### src/rtl/cache_mem_arbiter.sv
// Arbitrates the icache and dcache line-miss ports onto the single cacheline adaptor port.
// Define ARB_ROUND_ROBIN_EN for round-robin tie breaking; default build gives dcache fixed priority.
module cache_mem_arbiter #(
  parameter int ADDR_WIDTH = 32,
  parameter int LINE_WIDTH = 256
) (
  input  logic                  clk,
  input  logic                  reset_n,
  input  logic [ADDR_WIDTH-1:0] i_address_i,
  input  logic                  i_read_i,
  output logic [LINE_WIDTH-1:0] i_line_o,
  output logic                  i_resp_o,
  input  logic [ADDR_WIDTH-1:0] d_address_i,
  input  logic                  d_read_i,
  input  logic                  d_write_i,
  input  logic [LINE_WIDTH-1:0] d_line_i,
  output logic [LINE_WIDTH-1:0] d_line_o,
  output logic                  d_resp_o,
  output logic [ADDR_WIDTH-1:0] mem_address_o,
  output logic                  mem_read_o,
  output logic                  mem_write_o,
  output logic [LINE_WIDTH-1:0] mem_line_o,
  input  logic [LINE_WIDTH-1:0] mem_line_i,
  input  logic                  mem_resp_i
);

  typedef enum logic [1:0] {
    IDLE    = 2'd0,
    I_BUSY  = 2'd1,
    D_BUSY  = 2'd2,
    RECOVER = 2'd3
  } state_e;

  state_e                state_q, state_d;
  logic [ADDR_WIDTH-1:0] addr_q, addr_d;
  logic                  write_q, write_d;
  logic [LINE_WIDTH-1:0] line_q, line_d;
  logic                  iReq, dReq, grantD, busy;

  assign iReq = i_read_i;
  assign dReq = d_read_i | d_write_i;

`ifdef ARB_ROUND_ROBIN_EN
  // rrLast_q = 1 means the dcache won the most recent grant.
  logic rrLast_q, rrLast_d;

  assign grantD = dReq && (!iReq || !rrLast_q);

  always_comb begin
    rrLast_d = rrLast_q;
    if ((state_q == IDLE) && (iReq || dReq)) begin
      rrLast_d = grantD;
    end
  end

  always_ff @(posedge clk or negedge reset_n) begin
    if (!reset_n) begin
      rrLast_q <= 1'b0;
    end else begin
      rrLast_q <= rrLast_d;
    end
  end
`else
  assign grantD = dReq;
`endif

  always_ff @(posedge clk or negedge reset_n) begin
    if (!reset_n) begin
      state_q <= IDLE;
      addr_q  <= '0;
      write_q <= 1'b0;
      line_q  <= '0;
    end else begin
      state_q <= state_d;
      addr_q  <= addr_d;
      write_q <= write_d;
      line_q  <= line_d;
    end
  end

  // Requests are only looked at in IDLE; the latches freeze the winner until RECOVER.
  always_comb begin
    state_d = state_q;
    addr_d  = addr_q;
    write_d = write_q;
    line_d  = line_q;
    case (state_q)
      IDLE: begin
        if (grantD) begin
          state_d = D_BUSY;
          addr_d  = d_address_i;
          write_d = d_write_i;
          if (d_write_i) begin
            line_d = d_line_i;
          end
        end else if (iReq) begin
          state_d = I_BUSY;
          addr_d  = i_address_i;
          write_d = 1'b0;
        end
      end
      I_BUSY, D_BUSY: begin
        if (mem_resp_i) begin
          state_d = RECOVER;
        end
      end
      RECOVER: begin
        state_d = IDLE;
      end
      default: begin
        state_d = IDLE;
      end
    endcase
  end

  // A stray mem_resp_i outside a busy state is deliberately dropped here.
  always_comb begin
    busy          = (state_q == I_BUSY) || (state_q == D_BUSY);
    mem_address_o = addr_q;
    mem_line_o    = line_q;
    mem_read_o    = busy && !write_q;
    mem_write_o   = busy && write_q;
    i_resp_o      = (state_q == I_BUSY) && mem_resp_i;
    d_resp_o      = (state_q == D_BUSY) && mem_resp_i;
  end

  assign i_line_o = mem_line_i;
  assign d_line_o = mem_line_i;

endmodule

### config.mk
export PLATFORM = asap7
export DESIGN_NAME = cache_mem_arbiter
export DESIGN_NICKNAME = d
export VERILOG_FILES = /design/src/rtl/cache_mem_arbiter.sv
export SDC_FILE = /design/constraint.sdc
export NUM_CORES = 1
export LEC_CHECK = 0
export BUFFER_PORTS_ARGS = -buffer_cell BUFx2_ASAP7_75t_R
export CAP_MARGIN = 20
export CORE_AREA = 1 1 46.8 47
export CORNER = TC
export DETAILED_ROUTE_END_ITERATION = 16
export DIE_AREA = 0 0 47.8 48
export GPL_ROUTABILITY_DRIVEN = 0
export RECOVER_POWER = 25
export REMOVE_ABC_BUFFERS = 1
export SYNTH_ARGS = -nofsm -noshare
export SYNTH_HDL_FRONTEND = slang
export SYNTH_SLANG_ARGS = --single-unit
### constraint.sdc
# times in ps, capacitances in fF
create_clock -name clk -period 237 [get_ports clk]
set_clock_uncertainty 15 [all_clocks]
set_input_delay 47.4 -clock clk [delete_from_list [all_inputs] [get_ports clk]]
set_output_delay 47.4 -clock clk [all_outputs]
set_load 2 [all_outputs]
### asap7_excerpts/config.mk
# Excerpt of asap7/config.mk
# A value set with ?= is a default, which the design's own settings replace.
export DONT_USE_CELLS          = *x1p*_ASAP7* *xp*_ASAP7*
export DONT_USE_CELLS          += SDF* ICG*
export IO_PLACER_H             ?= M4
export IO_PLACER_V             ?= M5
export MIN_ROUTING_LAYER       ?= M2
export MIN_CLK_ROUTING_LAYER   ?= M4
export MAX_ROUTING_LAYER       ?= M7
### asap7_excerpts/tech.lef
# Excerpt of asap7/lef/asap7_tech_1x_201209.lef
LAYER M2
  TYPE ROUTING ;
  DIRECTION HORIZONTAL ;
  WIDTH 0.018 ;
  PITCH 0.045 0.036 ;
END M2
LAYER M3
  TYPE ROUTING ;
  DIRECTION VERTICAL ;
  PITCH 0.036 ;
  WIDTH 0.018 ;
END M3
LAYER M4
  TYPE ROUTING ;
  DIRECTION HORIZONTAL ;
  PITCH 0.048 ;
  WIDTH 0.024 ;
END M4
LAYER M5
  TYPE ROUTING ;
  DIRECTION VERTICAL ;
  PITCH 0.048 ;
  WIDTH 0.024 ;
END M5
LAYER M6
  TYPE ROUTING ;
  DIRECTION HORIZONTAL ;
  PITCH 0.064 ;
  WIDTH 0.032 ;
END M6
LAYER M7
  TYPE ROUTING ;
  DIRECTION VERTICAL ;
  PITCH 0.064 ;
  WIDTH 0.032 ;
  TYPE ROUTING ;
  DIRECTION VERTICAL ;
END M7
# Excerpt of asap7/lef/asap7sc7p5t_28_R_1x_220121a.lef
SITE asap7sc7p5t
  CLASS CORE ;
  SIZE 0.054 BY 0.270 ;
END asap7sc7p5t
### asap7_excerpts/setRC.tcl
# Excerpt of asap7/setRC.tcl
# kohm/um and fF/um, for estimates until the routed wires are extracted.
set_layer_rc -layer M2 -resistance 4.62311E-02 -capacitance 1.84542E-01
set_layer_rc -layer M3 -resistance 3.63251E-02 -capacitance 1.53955E-01
set_layer_rc -layer M4 -resistance 2.03083E-02 -capacitance 1.89434E-01
set_layer_rc -layer M5 -resistance 1.93005E-02 -capacitance 1.71593E-01
set_layer_rc -layer M6 -resistance 1.18619E-02 -capacitance 1.76146E-01
set_layer_rc -layer M7 -resistance 1.25311E-02 -capacitance 1.47030E-01
set_wire_rc -signal -resistance 3.23151E-02 -capacitance 1.73323E-01
set_wire_rc -clock -resistance 5.13971E-02 -capacitance 1.44549E-01
### asap7_excerpts/cells.lib
/* Excerpt of the cell library that the flow read, with its values unchanged. It holds, for a
   selection of cell families, the type with the most instances after synthesis of run 1. It also
   covers part of the worst setup path after synthesis of run 1. Delay tables are given for some
   arcs of that path. Further tables are examples, with their first few index points only. All files
   have the units and conditions of the first. Everything else is left out. */
/* asap7/lib/NLDM/asap7sc7p5t_AO_RVT_TT_nldm_211120.lib.gz */
library (asap7sc7p5t_AO_RVT_TT_nldm_211120) {
  delay_model : table_lookup;
  capacitive_load_unit (1,ff);
  leakage_power_unit : "1pW";
  time_unit : "1ps";
  voltage_unit : "1V";
  input_threshold_pct_fall : 50;
  input_threshold_pct_rise : 50;
  nom_temperature : 25;
  nom_voltage : 0.7;
  output_threshold_pct_fall : 50;
  output_threshold_pct_rise : 50;
  slew_lower_threshold_pct_fall : 10;
  slew_lower_threshold_pct_rise : 10;
  slew_upper_threshold_pct_fall : 90;
  slew_upper_threshold_pct_rise : 90;
  operating_conditions (PVT_0P7V_25C) {
    process : 1;
    temperature : 25;
    voltage : 0.7;
  }
  lu_table_template (delay_template_7x7_x1) {
    variable_1 : input_net_transition;
    variable_2 : total_output_net_capacitance;
  }
  cell (AO21x1_ASAP7_75t_R) {
    area : 0.08748;
    leakage_power () {
      value : 121.333;
    }
    pin (Y) {
      direction : output;
      function : "(A1 * A2) + (B)";
      max_capacitance : 46.08;
      timing () {
        related_pin : "A2";
        timing_sense : positive_unate;
        timing_type : combinational;
        cell_rise (delay_template_7x7_x1) {
          index_1 ("5, 10, 20, 40, 80, 160, 320");
          index_2 ("0.72, 1.44, 2.88, 5.76, 11.52, 23.04, 46.08");
          values ( \
            "16.8038, 20.1051, 26.1078, 37.6107, 60.3662, 105.754, 196.461", \
            "18.3292, 21.6238, 27.6304, 39.1432, 61.905, 107.305, 198.041", \
            "21.2231, 24.5057, 30.5382, 42.0399, 64.8235, 110.225, 200.943", \
            "25.2341, 28.6033, 34.7902, 46.37, 69.168, 114.581, 205.303", \
            "30.7877, 34.2057, 40.339, 51.9906, 75.0325, 120.461, 211.18", \
            "38.0617, 41.5957, 47.7751, 59.34, 82.2048, 127.989, 218.891", \
            "47.2921, 51.3045, 57.6855, 69.2553, 92.0466, 137.555, 229.176" \
          );
        }
      }
    }
    pin (A1) {
      direction : input;
      capacitance : 0.556025;
    }
    pin (A2) {
      direction : input;
      capacitance : 0.57002;
    }
    pin (B) {
      direction : input;
      capacitance : 0.570737;
    }
  }
}
/* asap7/lib/NLDM/asap7sc7p5t_INVBUF_RVT_TT_nldm_220122.lib.gz */
library (asap7sc7p5t_INVBUF_RVT_TT_nldm_211120) {
  cell (BUFx2_ASAP7_75t_R) {
    area : 0.0729;
    leakage_power () {
      value : 136.426;
    }
    pin (Y) {
      direction : output;
      function : "A";
      max_capacitance : 92.16;
    }
    pin (A) {
      direction : input;
      capacitance : 0.534279;
    }
  }
}
/* asap7/lib/NLDM/asap7sc7p5t_SEQ_RVT_TT_nldm_220123.lib */
library (asap7sc7p5t_SEQ_RVT_TT_nldm_220123) {
  lu_table_template (delay_template_7x7) {
    variable_1 : input_net_transition;
    variable_2 : total_output_net_capacitance;
  }
  power_lut_template (passive_power_template_7x1) {
    variable_1 : input_transition_time;
  }
  cell (DFFASRHQNx1_ASAP7_75t_R) {
    area : 0.37908;
    leakage_power () {
      value : 288.555;
    }
    pin (QN) {
      direction : output;
      function : "IQN";
      max_capacitance : 46.08;
      timing () {
        related_pin : "CLK";
        timing_sense : non_unate;
        timing_type : rising_edge;
        cell_rise (delay_template_7x7) {
          index_1 ("5, 10, 20, 40, 80, 160, 320");
          index_2 ("0.72, 1.44, 2.88, 5.76, 11.52, 23.04, 46.08");
          values ( \
            "51.286, 56.4726, 65.0016, 79.1087, 103.387, 149.391, 240.437", \
            "53.0107, 58.1956, 66.7304, 80.8384, 105.117, 151.12, 242.151", \
            "56.3661, 61.5683, 70.0939, 84.197, 108.496, 154.343, 245.679", \
            "61.9452, 67.1315, 75.668, 89.7751, 114.05, 160.054, 251.087", \
            "69.8395, 75.034, 83.5705, 97.6775, 121.97, 167.944, 259.157", \
            "80.5917, 85.7686, 94.3048, 108.414, 132.658, 178.637, 269.669", \
            "94.6007, 99.7828, 108.309, 122.414, 146.703, 192.672, 283.54" \
          );
        }
      }
    }
    pin (CLK) {
      direction : input;
      capacitance : 0.462899;
      internal_power () {
        when : "(!D * !RESETN * !SETN * !QN)";
        rise_power (passive_power_template_7x1) {
          index_1 ("5, 10");
          values ( \
            "0.267014, 0.264108" \
          );
        }
      }
    }
    pin (D) {
      direction : input;
      capacitance : 0.561679;
    }
    pin (RESETN) {
      direction : input;
      capacitance : 0.73979;
    }
    pin (SETN) {
      direction : input;
      capacitance : 1.07945;
    }
    ff (IQN,IQNN) {
      clear : "!SETN";
      clocked_on : "CLK";
      next_state : "!D";
      preset : "!RESETN";
    }
  }
}
/* asap7/lib/NLDM/asap7sc7p5t_SIMPLE_RVT_TT_nldm_211120.lib.gz */
library (asap7sc7p5t_SIMPLE_RVT_TT_nldm_211120) {
  lu_table_template (delay_template_7x7_x1) {
    variable_1 : input_net_transition;
    variable_2 : total_output_net_capacitance;
  }
  cell (AND3x1_ASAP7_75t_R) {
    area : 0.08748;
    pin (Y) {
      direction : output;
      function : "(A * B * C)";
      max_capacitance : 46.08;
      timing () {
        related_pin : "A";
        timing_sense : positive_unate;
        timing_type : combinational;
        cell_rise (delay_template_7x7_x1) {
          index_1 ("5, 10, 20, 40, 80, 160, 320");
          index_2 ("0.72, 1.44, 2.88, 5.76, 11.52, 23.04, 46.08");
          values ( \
            "21.9032, 25.6856, 32.1542, 43.9193, 66.7778, 112.209, 202.934", \
            "23.199, 27.0287, 33.423, 45.264, 68.1175, 113.545, 204.27", \
            "26.0651, 29.7847, 36.242, 48.0587, 70.9473, 116.391, 207.117", \
            "30.938, 34.7693, 41.3084, 53.1461, 75.9972, 121.454, 212.187", \
            "37.527, 41.366, 47.9587, 60.032, 83.1851, 128.678, 219.423", \
            "46.8281, 50.8046, 57.4809, 69.4922, 92.6312, 138.593, 229.408", \
            "59.5596, 63.9331, 70.9588, 83.0421, 106.127, 151.84, 243.007" \
          );
        }
      }
    }
    pin (A) {
      direction : input;
      capacitance : 0.589755;
    }
    pin (B) {
      direction : input;
      capacitance : 0.553015;
    }
    pin (C) {
      direction : input;
      capacitance : 0.55229;
    }
  }
}
After elaboration in Yosys (flattened, before gate mapping)
Index checks and enable logic that the tools add are counted.
{"block": "totals", "regBits": 291, "input_bits": 582, "wordCells": 30}
{"block": "classes", "n_eq_ne": 5, "muxes": 8, "n_bitwise": 1, "reduce_logical": 12}
{"cell": "$mux 32", "n": 2}
{"cell": "$mux 2", "n": 3}
{"cell": "$pmux 2 s3", "n": 1}
{"cell": "$eq 2x2->1 const B", "n": 2}
{"cell": "$logic_and 1x1->1", "n": 4}
{"cell": "$reduce_and 2->1", "n": 2}
{"cell": "$ne 3x3->1 const B", "n": 1}
{"cell": "$reduce_and 3->1", "n": 1}
{"cell": "$eq 2x1->1 const B", "n": 1}
{"cell": "$logic_not 2->1", "n": 1}
{"cell": "$mux 1", "n": 2}
{"cell": "$ne 2x2->1 const B", "n": 1}
{"cell": "$reduce_bool 2->1", "n": 1}
{"cell": "$reduce_or 2->1", "n": 1}
{"cell": "$logic_not 1->1", "n": 1}
{"cell": "$logic_or 1x1->1", "n": 1}
{"cell": "$or 1x1->1", "n": 1}

Longest topological paths before layout
Gate-level depths: netlist of run 1.
{"block": "logic_depth", "ltp_word": 4, "depth_mapped": 7, "depth_no_buf": 3}

Least setup slack after synthesis of run 1
Ideal clock, no wire load.
{"block": "synth_timing", "path_type": "register to register", "from": "register state_q[1]", "to": "register line_q[186], in the netlist mem_line_o[186]", "setup_time_ps": 19.0, "arrival_time_ps": 210.8, "required_ps": 203.0, "setup_slack_ps": -7.8, "path_stages_with_launch": 6, "n_path_buf": 3, "synth_period_minus_slack_ps": 244.8, "cell_sequence": "DFFASRHQNx1 > AND3x1 > BUFx6f > BUFx3 > BUFx3 > AO21x1"}
{"block": "synth_via", "elab_chain_len": 2}
{"element": "start, declared", "line": "34", "rtl": "state_e state_q, state_d;"}
{"element": "start signal, assigned", "line": "74", "rtl": "state_q <= state_d;"}
{"element": "$logic_not 2->1", "line": "87", "rtl": "case (state_q)"}
{"element": "$reduce_and 3->1 (no line)"}
{"element": "end signal, assigned", "line": "77", "rtl": "line_q <= line_d;"}
{"element": "end, declared", "line": "37", "rtl": "logic [LINE_WIDTH-1:0] line_q, line_d;"}
Every way passes these cells.
A chain may end at the register's enable or synchronous reset.

Final worst setup path of run 1
{"block": "layout_timing", "from": "register state_q[1]", "to": "output port mem_write_o"}
{"block": "layout_via", "elab_chain_len": 3}
{"element": "$eq 2x1->1 / $eq 2x2->1 (equally long branches)", "line": "118", "rtl": "busy = (state_q == I_BUSY) || (state_q == D_BUSY);"}
{"element": "$logic_or 1x1->1 (*)", "line": "118"}
{"element": "$logic_and 1x1->1 (*)", "line": "122", "rtl": "mem_write_o = busy && write_q;"}
{"element": "end, declared", "line": "21", "rtl": "output logic mem_write_o,"}
Every way passes the cells marked *; elsewhere a longest branch is shown, timed or not.

The excerpt's cells in the synthesized netlist of run 1
{"cell": "BUFx2", "n": 539, "total_area_um2": 39.293}
{"cell": "AO21x1", "n": 292, "total_area_um2": 25.544}
{"cell": "DFFASRHQNx1", "n": 291, "total_area_um2": 110.312}
{"cell": "AND3x1", "n": 3, "total_area_um2": 0.262}
{"cell": "other types (11)", "n": 701, "total_area_um2": 53.698}
{"cell": "all cells", "n": 1826, "total_area_um2": 229.110}

Slew, load and delay along the worst setup path after synthesis of run 1
Ideal clock, no wire load.
{"block": "synth_launch", "path_type": "register to register", "launch_clk_at_ps": 0.0}
{"cell": "DFFASRHQNx1", "pins": "CLK -> QN", "edges": "rise -> rise", "input_slew_ps": 0.0, "fanout": 7, "output_load_fF": 4.80, "arc_delay_ps": 72.7}
{"cell": "AND3x1", "pins": "A -> Y", "edges": "rise -> rise", "input_slew_ps": 55.2, "fanout": 1, "output_load_fF": 1.20, "arc_delay_ps": 36.0}
{"cell": "BUFx6f", "pins": "A -> Y", "edges": "rise -> rise", "input_slew_ps": 17.9, "fanout": 9, "output_load_fF": 9.57, "arc_delay_ps": 24.2}
{"cell": "BUFx3", "pins": "A -> Y", "edges": "rise -> rise", "input_slew_ps": 18.4, "fanout": 10, "output_load_fF": 7.46, "arc_delay_ps": 28.7}
{"cell": "BUFx3", "pins": "A -> Y", "edges": "rise -> rise", "input_slew_ps": 26.0, "fanout": 10, "output_load_fF": 5.70, "arc_delay_ps": 28.5}
{"cell": "AO21x1", "pins": "A2 -> Y", "edges": "rise -> rise", "input_slew_ps": 21.1, "fanout": 1, "output_load_fF": 0.56, "arc_delay_ps": 20.7}
{"block": "synth_path_end", "arrival_time_ps": 210.8, "required_ps": 203.0, "setup_slack_ps": -7.9}

==> metrics.md, run 1 <==
| Metric | Value |
|---|---|
| Status | `complete, but fails checks` |
| Failing checks | `negative setup slack` |
| Share of the yosys chip area belonging to registers | `48.1%` |
| Post-Syn Area per Cell | `0.125 um2` |
| XOR/XNOR share of the synthesized area | `0.0700%` |
| Fin crit share | `133%` |
| Initial DRC Count | `647` |
| Worst-margin pin slew | `179 ps` |
| Clk root buf | `BUFx16f` |
| Fmax | `3180 MHz` |
| DP Cell Count | `2626` |
| IO Port Bufs | `617` |
| Initial Util | `10.9%` |
| DR vias/cell | `6.58` |
| Worst EP required | `175 ps` |
| Largest net degree at the start of global routing | `41` |
| HP Class | `input pin to register` |
| Worst setup EP type | `primary output` |
| Die width | `47.8 um` |
| Relative slew slack | `44.0%` |
| Syn. warnings | `1` |
| Post-synth cell types | `15` |
| Switch share | `36.5%` |
| Core Util, Final | `16.7%` |
| Fin. Hold Viols | `0` |
| Maximum capacitance violations | `0` |
| H-tree depth | `1` |
| DRC | `0` |
| Routed wire length per instance | `7.82 um` |
| CP Max Fanout | `4` |
| Gate power share | `57.2%` |
| Compound-Gate Fraction of Synth Area | `14.0%` |
| Ports | `1386` |
| Tmin final | `314 ps` |
| TritonCTS Sinks | `291` |
| Worst setup SP type | `register` |
| Grt total ovfl | `0` |
| DR vias | `23400` |
| Power Internal | `6.51 mW` |
| Global Route Usage Sum | `13.8%` |
| CP arrival | `252 ps` |
| Cts bufs inserted | `19` |
| # nets final | `3696` |
| Power Density | `29300 nW/um2` |
| Adder-Cell Fraction of Synth Area | `0%` |
| DPL Wire Length | `24700 um` |
| Mapped Area | `229 um2` |
| Peak supply drop | `0.00772 V` |
| Share of cells above drive strength 1 | `55.6%` |
| Part of the power in registers | `28.9%` |
| Clk Latency, worst-skew pair | `82 ps` |
| Vias in the first global route | `19400` |
| Final Non-Filler Cells | `3553` |
| Crit path kind | `register to primary output` |
| Antenna viol nets, final | `0` |
| Post-synthesis simple-gate area fraction | `11.4%` |
| Die ar. | `2290 um2` |
| Detailed Route WL | `27800 um` |
| Die Ht | `48 um` |
| CTS max path bufs | `3` |
| RSZ-0062 raised after global routing | `true` |
| Clock transition at path regs | `18 ps` |
| TritonCTS clock tree | `done` |
| First-pass GRT wire length | `31200 um` |
| Cells after Synth | `1826` |
| Final slew viol count | `0` |
| Row count | `170` |
| CORE AREA | `2100 um2` |
| Switching Power | `3.74 mW` |
| Area grow syn2layout | `52.6%` |
| Largest family of logic cells by synthesized area | `buffers and inverters` |
| Clk pwr share | `13.8%` |
| WHS | `4.99 ps` |
| Antenna Cells | `0` |
| Yosys reg bits | `291` |
| Fin worst setup slack | `-77.2 ps` |
| Lkg Pwr | `273 nW` |
| # setup viols final | `447` |
| First drt pass iteration count | `4` |
==> final cells by class <==
cell class / count / area (um2)
fill: 8213 / 1750
timing repair buffer: 1565 / 132
sequential: 291 / 110
multi-input combinational: 655 / 58.4
inverter: 291 / 13.8
tie: 291 / 12.7
tap: 426 / 12.4
clock buffer: 22 / 8.28
clock inverter: 12 / 1.60
==> kinds of logic (layout without fill, tap and decap cells) <==
family	count (synthesis)	in the layout
AO/OA/AOI/OAI	356	356
XOR/XNOR	1	1
buffers and inverters	879	1890
flip-flops	291	291
other	1	291
AND/OR/NAND/NOR	298	298
==> metrics by stage <==
| step | setup slack, ps | instance area [um2] | setup TNS (ps) | power (mW) |
|---|---|---|---|---|
| floorplan | -1774 | 194 | -459574 | 3.78 |
| global placement | -22.4 | 259 | -2952 | 7.13 |
| detailed placement | -21.6 | 259 | -3267 | 7.14 |
| CTS | -94.8 | 339 | -8278 | 10.0 |
| global route | -92.8 | 350 | -11818 | 10.6 |
| finish | -77.2 | 350 | -5703 | 10.2 |
==> synth_stat cells (all sizes together) <==
cell	count	share of area (%)
AND3	3	0.11
OA21	64	2.9
AND2	1	0.038
TIEHI	1	0.019
BUF	588	21
INV	291	5.6
AO21	292	11
NAND2	2	0.076
DFFASRHQN	291	48
XNOR2	1	0.070
NOR2	259	9.9
OR3	33	1.3
==> cells in the final DEF, fill, tap and decap left out, types with 2 or more instances in the layout <==
master,netlist,layout
BUFx2,539,968
BUFx3,22,484
AO21x1,292,292
DFFASRHQNx1,291,291
TIEHIx1,1,291
NOR2x1,259,259
INVx1,291,218
BUFx6f,5,93
INVx2,0,73
OA21x2,64,64
OR3x1,33,33
BUFx24,0,19
BUFx12f,22,10
BUFx16f,0,6
INVx3,0,5
BUFx8,0,4
AND3x1,3,2
INVx4,0,2
BUFx4f,0,2
==> metal layers <==
layer / up-vias / track usage [%] / wire length, um
M6: 153 / 11.5 / 2410
M4: 1510 / 18.7 / 7110
M2: 11500 / 12.7 / 4430
M7: - / 4.31 / 1040
M1: 7286 / - / -
M5: 425 / 18.5 / 6230
M3: 2472 / 13.8 / 6550
==> worst max-delay path, cell delays in order, from the launching register on <==
cell	delay [ps]
DFFASRHQNx1	60
BUFx3	27
XNOR2x2	42
NOR2x1	16
BUFx3	23
==> sequential cells by signal (all words and copies together), names as in the netlist <==
signal         cells
mem_line_o       256
mem_address_o     32
state_q            2
write_q            1
==> power groups by stage <==
stage | clock (mW) | combinational (mW) | sequential [mW]
6_report | 1.42 | 5.87 | 2.97
4_1_cts | 1.43 | 5.64 | 2.96
3_3_place_gp | 0 | 4.10 | 3.03
5_1_grt | 1.48 | 6.15 | 3.00
2_1_floorplan | 0 | 1.57 | 2.21
3_5_place_dp | 0 | 4.12 | 3.02
==> worst paths after layout <==
kind                           startpoint              end  slack [ps]  depth (start not counted)
setup / recovery               state_q[1]      mem_write_o         -77                          4
hold / removal               d_line_i[38]   mem_line_o[38]           5                          4
setup reg to reg               state_q[1]  mem_line_o[147]         -34                          5
hold reg to reg            mem_line_o[30]   mem_line_o[30]          62                          2
max in group asynchronous         reset_n  mem_line_o[130]          74                          4
min in group asynchronous         reset_n   mem_line_o[84]          55                          4
==> what timing repair did <==
item,CTS,global route
resized for setup,465,24
hold endpoints to repair,373,57
endpoints found under the setup margin,534,573
hold buffers,573,57
cloned,6,8
pin swaps,1,1
setup buffers,197,52
Note: power is estimated with default switching activity, not from simulation.
==> inputs of run 2 (changes only) <==
--- a/config.mk
+++ b/config.mk
@@ -12,6 +12,7 @@
 export DETAILED_ROUTE_END_ITERATION = 16
 export DIE_AREA = 0 0 47.8 48
 export GPL_ROUTABILITY_DRIVEN = 0
+export MAX_ROUTING_LAYER = M5
 export RECOVER_POWER = 25
 export REMOVE_ABC_BUFFERS = 1
 export SYNTH_ARGS = -nofsm -noshare
==> metrics.md, run 2 (synthesis gave the netlist of run 1 again) <==
| Metric | Value |
|---|---|
| Clk Latency, worst-skew pair | `80 ps (-2 ps)` |
| Fillers | `8262 (+0.60%)` |
| Antenna Cells | `0 (unchanged)` |
| Fin. Hold Viols | `0 (unchanged)` |
| Routed wire length per instance | `8.11 um (+3.7%)` |
| Die Ht | `48 um (unchanged)` |
| Reg area | `110 um2 (unchanged)` |
| Tmin final | `310 ps (-3.79 ps)` |
| Lkg Pwr | `256 nW (-6.1%)` |
| Failing checks | `negative setup slack` |
| CP Max Fanout | `5 (+1)` |
| Cts bufs inserted | `19 (unchanged)` |
| Reg2Reg Depth | `6 (+1)` |
| Status | `complete, but fails checks` |
| CORE AREA | `2100 um2 (unchanged)` |
| DRC | `0 (unchanged)` |
| Fmax | `3220 MHz (+1.2%)` |
| Ports | `1386 (unchanged)` |
| Worst EP required | `175 ps (about the same)` |
| Largest register FFs | `256 (unchanged)` |
| TritonCTS Sinks | `291 (unchanged)` |
| Worst-margin pin slew | `184 ps (+4.94 ps)` |
| Final Non-Filler Cells | `3461 (-2.6%)` |
| IO Port Bufs | `617 (unchanged)` |
| Core Util, Final | `16.2% (-0.50 points)` |
| RSZ-0062 raised after global routing | `true` |
| DR vias/cell | `6.68 (+1.5%)` |
| Most common cell after layout, fill and taps aside | `BUFx2` |
| Fin crit share | `131% (-1.6 points)` |
| Worst setup SP type | `register` |
| H-tree depth | `1 (unchanged)` |
| Hold path cells | `4 (unchanged)` |
| Area of the multi-input gates | `58.4 um2 (unchanged)` |
| Detailed Route WL | `28100 um (+1.0%)` |
| Share of cells above drive strength 1 | `54.2% (-1.4 points)` |
| CTS max path bufs | `3 (unchanged)` |
| Fin worst setup slack | `-73.4 ps (+3.79 ps)` |
| DP Worst Slack | `-28.7 ps (-7.11 ps)` |
| TritonCTS clock tree | `done` |
| DP Cell Count | `2631 (+0.19%)` |
| # setup viols final | `555 (+24%)` |
| Clock transition at path regs | `17 ps (-2 ps)` |
| WHS | `6.39 ps (+1.41 ps)` |
| Row count | `170 (unchanged)` |
| Die ar. | `2290 um2 (unchanged)` |
| Commonest non-fill, non-tap cells in the layout | `BUFx2 (939), BUFx3 (448), AO21x1 (292)` |
| Initial DRC Count | `436 (-33%)` |
| Vias in the first global route | `19800 (+1.8%)` |
| DR vias | `23100 (-1.1%)` |
| Final slew viol count | `0 (unchanged)` |
| Global Route Usage Sum | `18.3% (+4.5 points)` |
| HP Class | `input pin to register` |
| Worst setup EP type | `primary output` |
| DPL Wire Length | `24600 um (-0.12%)` |
| Largest net degree at the start of global routing | `40 (-2.4%)` |
| # nets final | `3607 (-2.4%)` |
| Relative slew slack | `42.4% (-1.5 points)` |
| Crit path kind | `register to primary output` |
| Grt total ovfl | `0 (unchanged)` |
| Antenna viol nets, final | `0 (unchanged)` |
| First drt pass iteration count | `6 (+2)` |
| Clk root buf | `BUFx16f` |
| Initial Util | `10.9% (unchanged)` |
| Peak supply drop | `0.00686 V (-11%)` |
| CP arrival | `248 ps (-4 ps)` |
| First-pass GRT wire length | `31900 um (+2.0%)` |
| Maximum capacitance violations | `0 (unchanged)` |
| Area grow syn2layout | `48.1%` |
| Power Density | `29300 nW/um2 (-0.14%)` |
| Die width | `47.8 um (unchanged)` |
==> run 2: changes by cell type in the layout (fill, tap and decap cells not counted), sizes merged <==
cell,previous run,this run
BUF,1587,1501
CKINVDC,2,3
INV,301,294
==> run 2: final timing paths <==
check,start,endpoint,slack [ps]
worst max-delay path,state_q[0],mem_write_o,-73
worst min-delay path,d_line_i[246],mem_line_o[246],6
worst max register to register,state_q[1],mem_line_o[178],-32
worst min register to register,mem_line_o[118],mem_line_o[118],61
max in group asynchronous,reset_n,mem_line_o[223],57
min in group asynchronous,reset_n,mem_line_o[44],53
==> run 2: repair_timing <==
item                       4_1_cts  5_1_grt
hold endpoints to repair       328       24
hold buffers                   572       24
setup buffers                  190       11
gates cloned                     2        0
setup endpoints to repair      557      579
gates resized for setup        434       11
pin swaps                        2        2
==> run 2: through the flow <==
stage                     area (um2)  TNS (ps)  total power [mW]
final                            339     -8459              9.93
after global routing             339    -14685              10.3
after CTS                        337    -11883              9.96
after detailed placement         259     -5582              7.14
after global placement           259     -5200              7.13
after floorplan                  194   -459574              3.78
==> run 2: cell type report <==
cell class                 count  area share [%]
multi-input combinational    655            17.2
sequential                   291            32.5
clock inverter                 6           0.408
tap                          426            3.66
clock buffer                  25            2.54
tie                          291            3.75
timing repair buffer        1476            35.9
inverter                     291            4.06
==> run 2: metal layers <==
metal  GRT usage [%]  vias up  routed length, um
M1                 -     7105                  -
M2              14.7    11400               5190
M3              17.0     2896               7850
M4              24.1     1723               8830
M5              18.1        0               6180
M6                 -        0                  0
M7                 -        -                  0
==> run 2: critical path: stages (launching register included) <==
cell and delay [ps]:
DFFASRHQNx1 60, BUFx3 25, XNOR2x2 41, NOR2x1 16, BUFx3 24
==> run 2: power breakdown <==
part           internal [mW]  leakage, nW  switching (mW)  total, mW
clock                  0.836         15.0           0.589       1.42
sequential              2.48         50.5           0.491       2.97
combinational           2.96          191            2.57       5.53
total                   6.28          256            3.65       9.93
==> inputs of run 3 (changes only) <==
==> constraint.sdc (replaced) <==
# times in ps, capacitances in fF
create_clock -name clk -period 255 [get_ports clk]
set_clock_uncertainty 15 [all_clocks]
set_input_delay 51 -clock clk [delete_from_list [all_inputs] [get_ports clk]]
set_output_delay 51 -clock clk [all_outputs]
set_load 2 [all_outputs]
==> metrics.md, run 3 (synthesis gave the netlist of run 1 again) <==
| Metric | Value |
|---|---|
| Power Density | `27700 nW/um2 (-5.4%)` |
| CP Max Fanout | `4 (-1)` |
| Worst setup EP type | `primary output` |
| Fin crit share | `123%` |
| CP Launch Point | `state_q[0]` |
| Slowest stage delay, CP | `63 ps (+3 ps)` |
| DP Worst Slack | `-17.5 ps (+11.2 ps)` |
| Bufs and invs on worst path | `2 (unchanged)` |
| Global Route Usage Sum | `18.4% (+0.038 points)` |
| Largest register FFs | `256 (unchanged)` |
| Final Non-Filler Cells | `3508 (+1.4%)` |
| # setup viols final | `188 (-66%)` |
| Initial DRC Count | `374 (-14%)` |
| Crit path top cell by count | `BUFx3` |
| Antenna Cells | `0 (unchanged)` |
| Worst-margin pin slew | `227 ps (+42.3 ps)` |
| DPL Wire Length | `24600 um (about the same)` |
| Setup Total Neg Slack | `-1406 ps (+7053 ps)` |
| Share of cells above drive strength 1 | `55.3% (+1.1 points)` |
| RSZ-0062 raised after global routing | `true` |
| Relative slew slack | `29.2% (-13 points)` |
| Worst setup SP type | `register` |
| CORE AREA | `2100 um2 (unchanged)` |
| Cts bufs inserted | `19 (unchanged)` |
| Detailed Route WL | `28200 um (+0.45%)` |
| Clk Latency, worst-skew pair | `79 ps (about the same)` |
| Fmax | `3190 MHz` |
| Die Ht | `48 um (unchanged)` |
| DP Cell Count | `2621 (-0.38%)` |
| TritonCTS Sinks | `291 (unchanged)` |
| Reg2Reg Depth | `6 (unchanged)` |
| CP cell instances | `BUFx3 -> XNOR2x2 -> NOR2x1 -> BUFx3` |
| Row count | `170 (unchanged)` |
| Delay-heaviest family, CP | `flip-flops` |
| WHS Endpoint | `mem_line_o[30]` |
| Total Power Consumption | `9.52 mW (-4.1%)` |
| Worst EP required | `189 ps (+14 ps)` |
| Largest net degree at the start of global routing | `53 (+33%)` |
| DR vias/cell | `6.75 (+1.0%)` |
| Most common cell after layout, fill and taps aside | `BUFx2` |
| Clock transition at path regs | `19 ps (+3 ps)` |
| TritonCTS clock tree | `done` |
| Antenna viol nets, final | `0 (unchanged)` |
| Routed wire length per instance | `8.03 um (-0.89%)` |
| Fin worst setup slack | `-58.8 ps (+14.6 ps)` |
| Final slew viol count | `0 (unchanged)` |
| Grt total ovfl | `0 (unchanged)` |
| DRC | `0 (unchanged)` |
| First drt pass iteration count | `5 (-1)` |
| Crit path kind | `register to primary output` |
| CTS max path bufs | `3 (unchanged)` |
| # nets final | `3652 (+1.2%)` |
| Fin. Hold Viols | `0 (unchanged)` |
| Ports | `1386 (unchanged)` |
| Die ar. | `2290 um2 (unchanged)` |
| Vias in the first global route | `19700 (-0.46%)` |
| Worst r2r dst | `mem_line_o[0]` |
| Peak supply drop | `0.00652 V (-4.9%)` |
| Status | `complete, but fails checks` |
| Clk root buf | `BUFx16f` |
| Failing checks | `negative setup slack` |
| Initial Util | `10.9% (unchanged)` |
| CP arrival | `248 ps (about the same)` |
| H-tree depth | `1 (unchanged)` |
| Core Util, Final | `16.4% (+0.23 points)` |
| Die width | `47.8 um (unchanged)` |
| R2r startpoint | `state_q[1]` |
| Area grow syn2layout | `50.2%` |
| Hold path cells | `4 (unchanged)` |
| Tmin final | `314 ps` |
| Worst R2R Setup Slack | `-22 ps (+10 ps)` |
| Fillers | `8214 (-0.58%)` |
| First-pass GRT wire length | `32000 um (+0.30%)` |
| Commonest non-fill, non-tap cells in the layout | `BUFx2 (922), BUFx3 (492), AO21x1 (292)` |
| DR vias | `23700 (+2.4%)` |
| HP Class | `input pin to register` |
| Lkg Pwr | `263 nW (+2.4%)` |
| IO Port Bufs | `617 (unchanged)` |
| Maximum capacitance violations | `0 (unchanged)` |
| Worst path slowest cell | `DFFASRHQNx1` |
| Hold Startpoint | `d_line_i[30]` |
[run 3: report_power, final]
group | total (mW) | switching (mW) | internal (mW)
Clock | 1.32 | 0.556 | 0.766
Combinational | 5.45 | 2.48 | 2.97
Sequential | 2.75 | 0.443 | 2.31
[run 3: worst max path at each step]
stage	cells past startpoint	end	slack, ps
final	4	mem_write_o	-59
after global routing	4	mem_write_o	-74
after CTS	4	mem_write_o	-76
after detailed placement	6	mem_line_o[115]	-18
after global placement	6	mem_line_o[81]	-16
after floorplan	3	mem_line_o[0]	-1756
[run 3: tightest hold or removal path, stage by stage]
cell,delay (ps)
BUFx2,15
BUFx2,17
BUFx2,17
AO21x1,20
[run 3: per-stage QoR]
step	hold slack [ps]	cell area, um2
after floorplan	14.8	194
final	6.71	344
after global placement	51.9	259
after detailed placement	51.7	259
after global routing	-1.10	344
after CTS	-5.52	335
[run 3: area by class of cell]
class | count | area [um2] | area share (%)
Timing Repair Buffer | 1521 | 126 | 36.7
Sequential cell | 291 | 110 | 32.1
Multi-Input combinational cell | 655 | 58.4 | 17.0
Inverter | 291 | 13.9 | 4.05
Tie cell | 291 | 12.7 | 3.70
Tap cell | 426 | 12.4 | 3.61
Clock buffer | 22 | 8.38 | 2.44
Clock inverter | 11 | 1.52 | 0.441
[run 3: what timing repair did]
action / CTS / global route
endpoints found under the setup margin: 384 / 541
gates resized for setup: 405 / 49
hold buffers: 569 / 3
pin swaps: 1 / 0
endpoints found under the hold margin: 331 / 3
setup buffers: 185 / 97
[run 3: layer usage]
layer  global-route usage, %  wire, um  vias to the layer above
M3                      17.2      8090                     3111
M6                         -         0                        0
M1                         -         -                     7197
M7                         -         0                        -
M4                      23.9      8780                     1816
M5                      18.0      6040                        0
M2                      14.9      5270                    11600
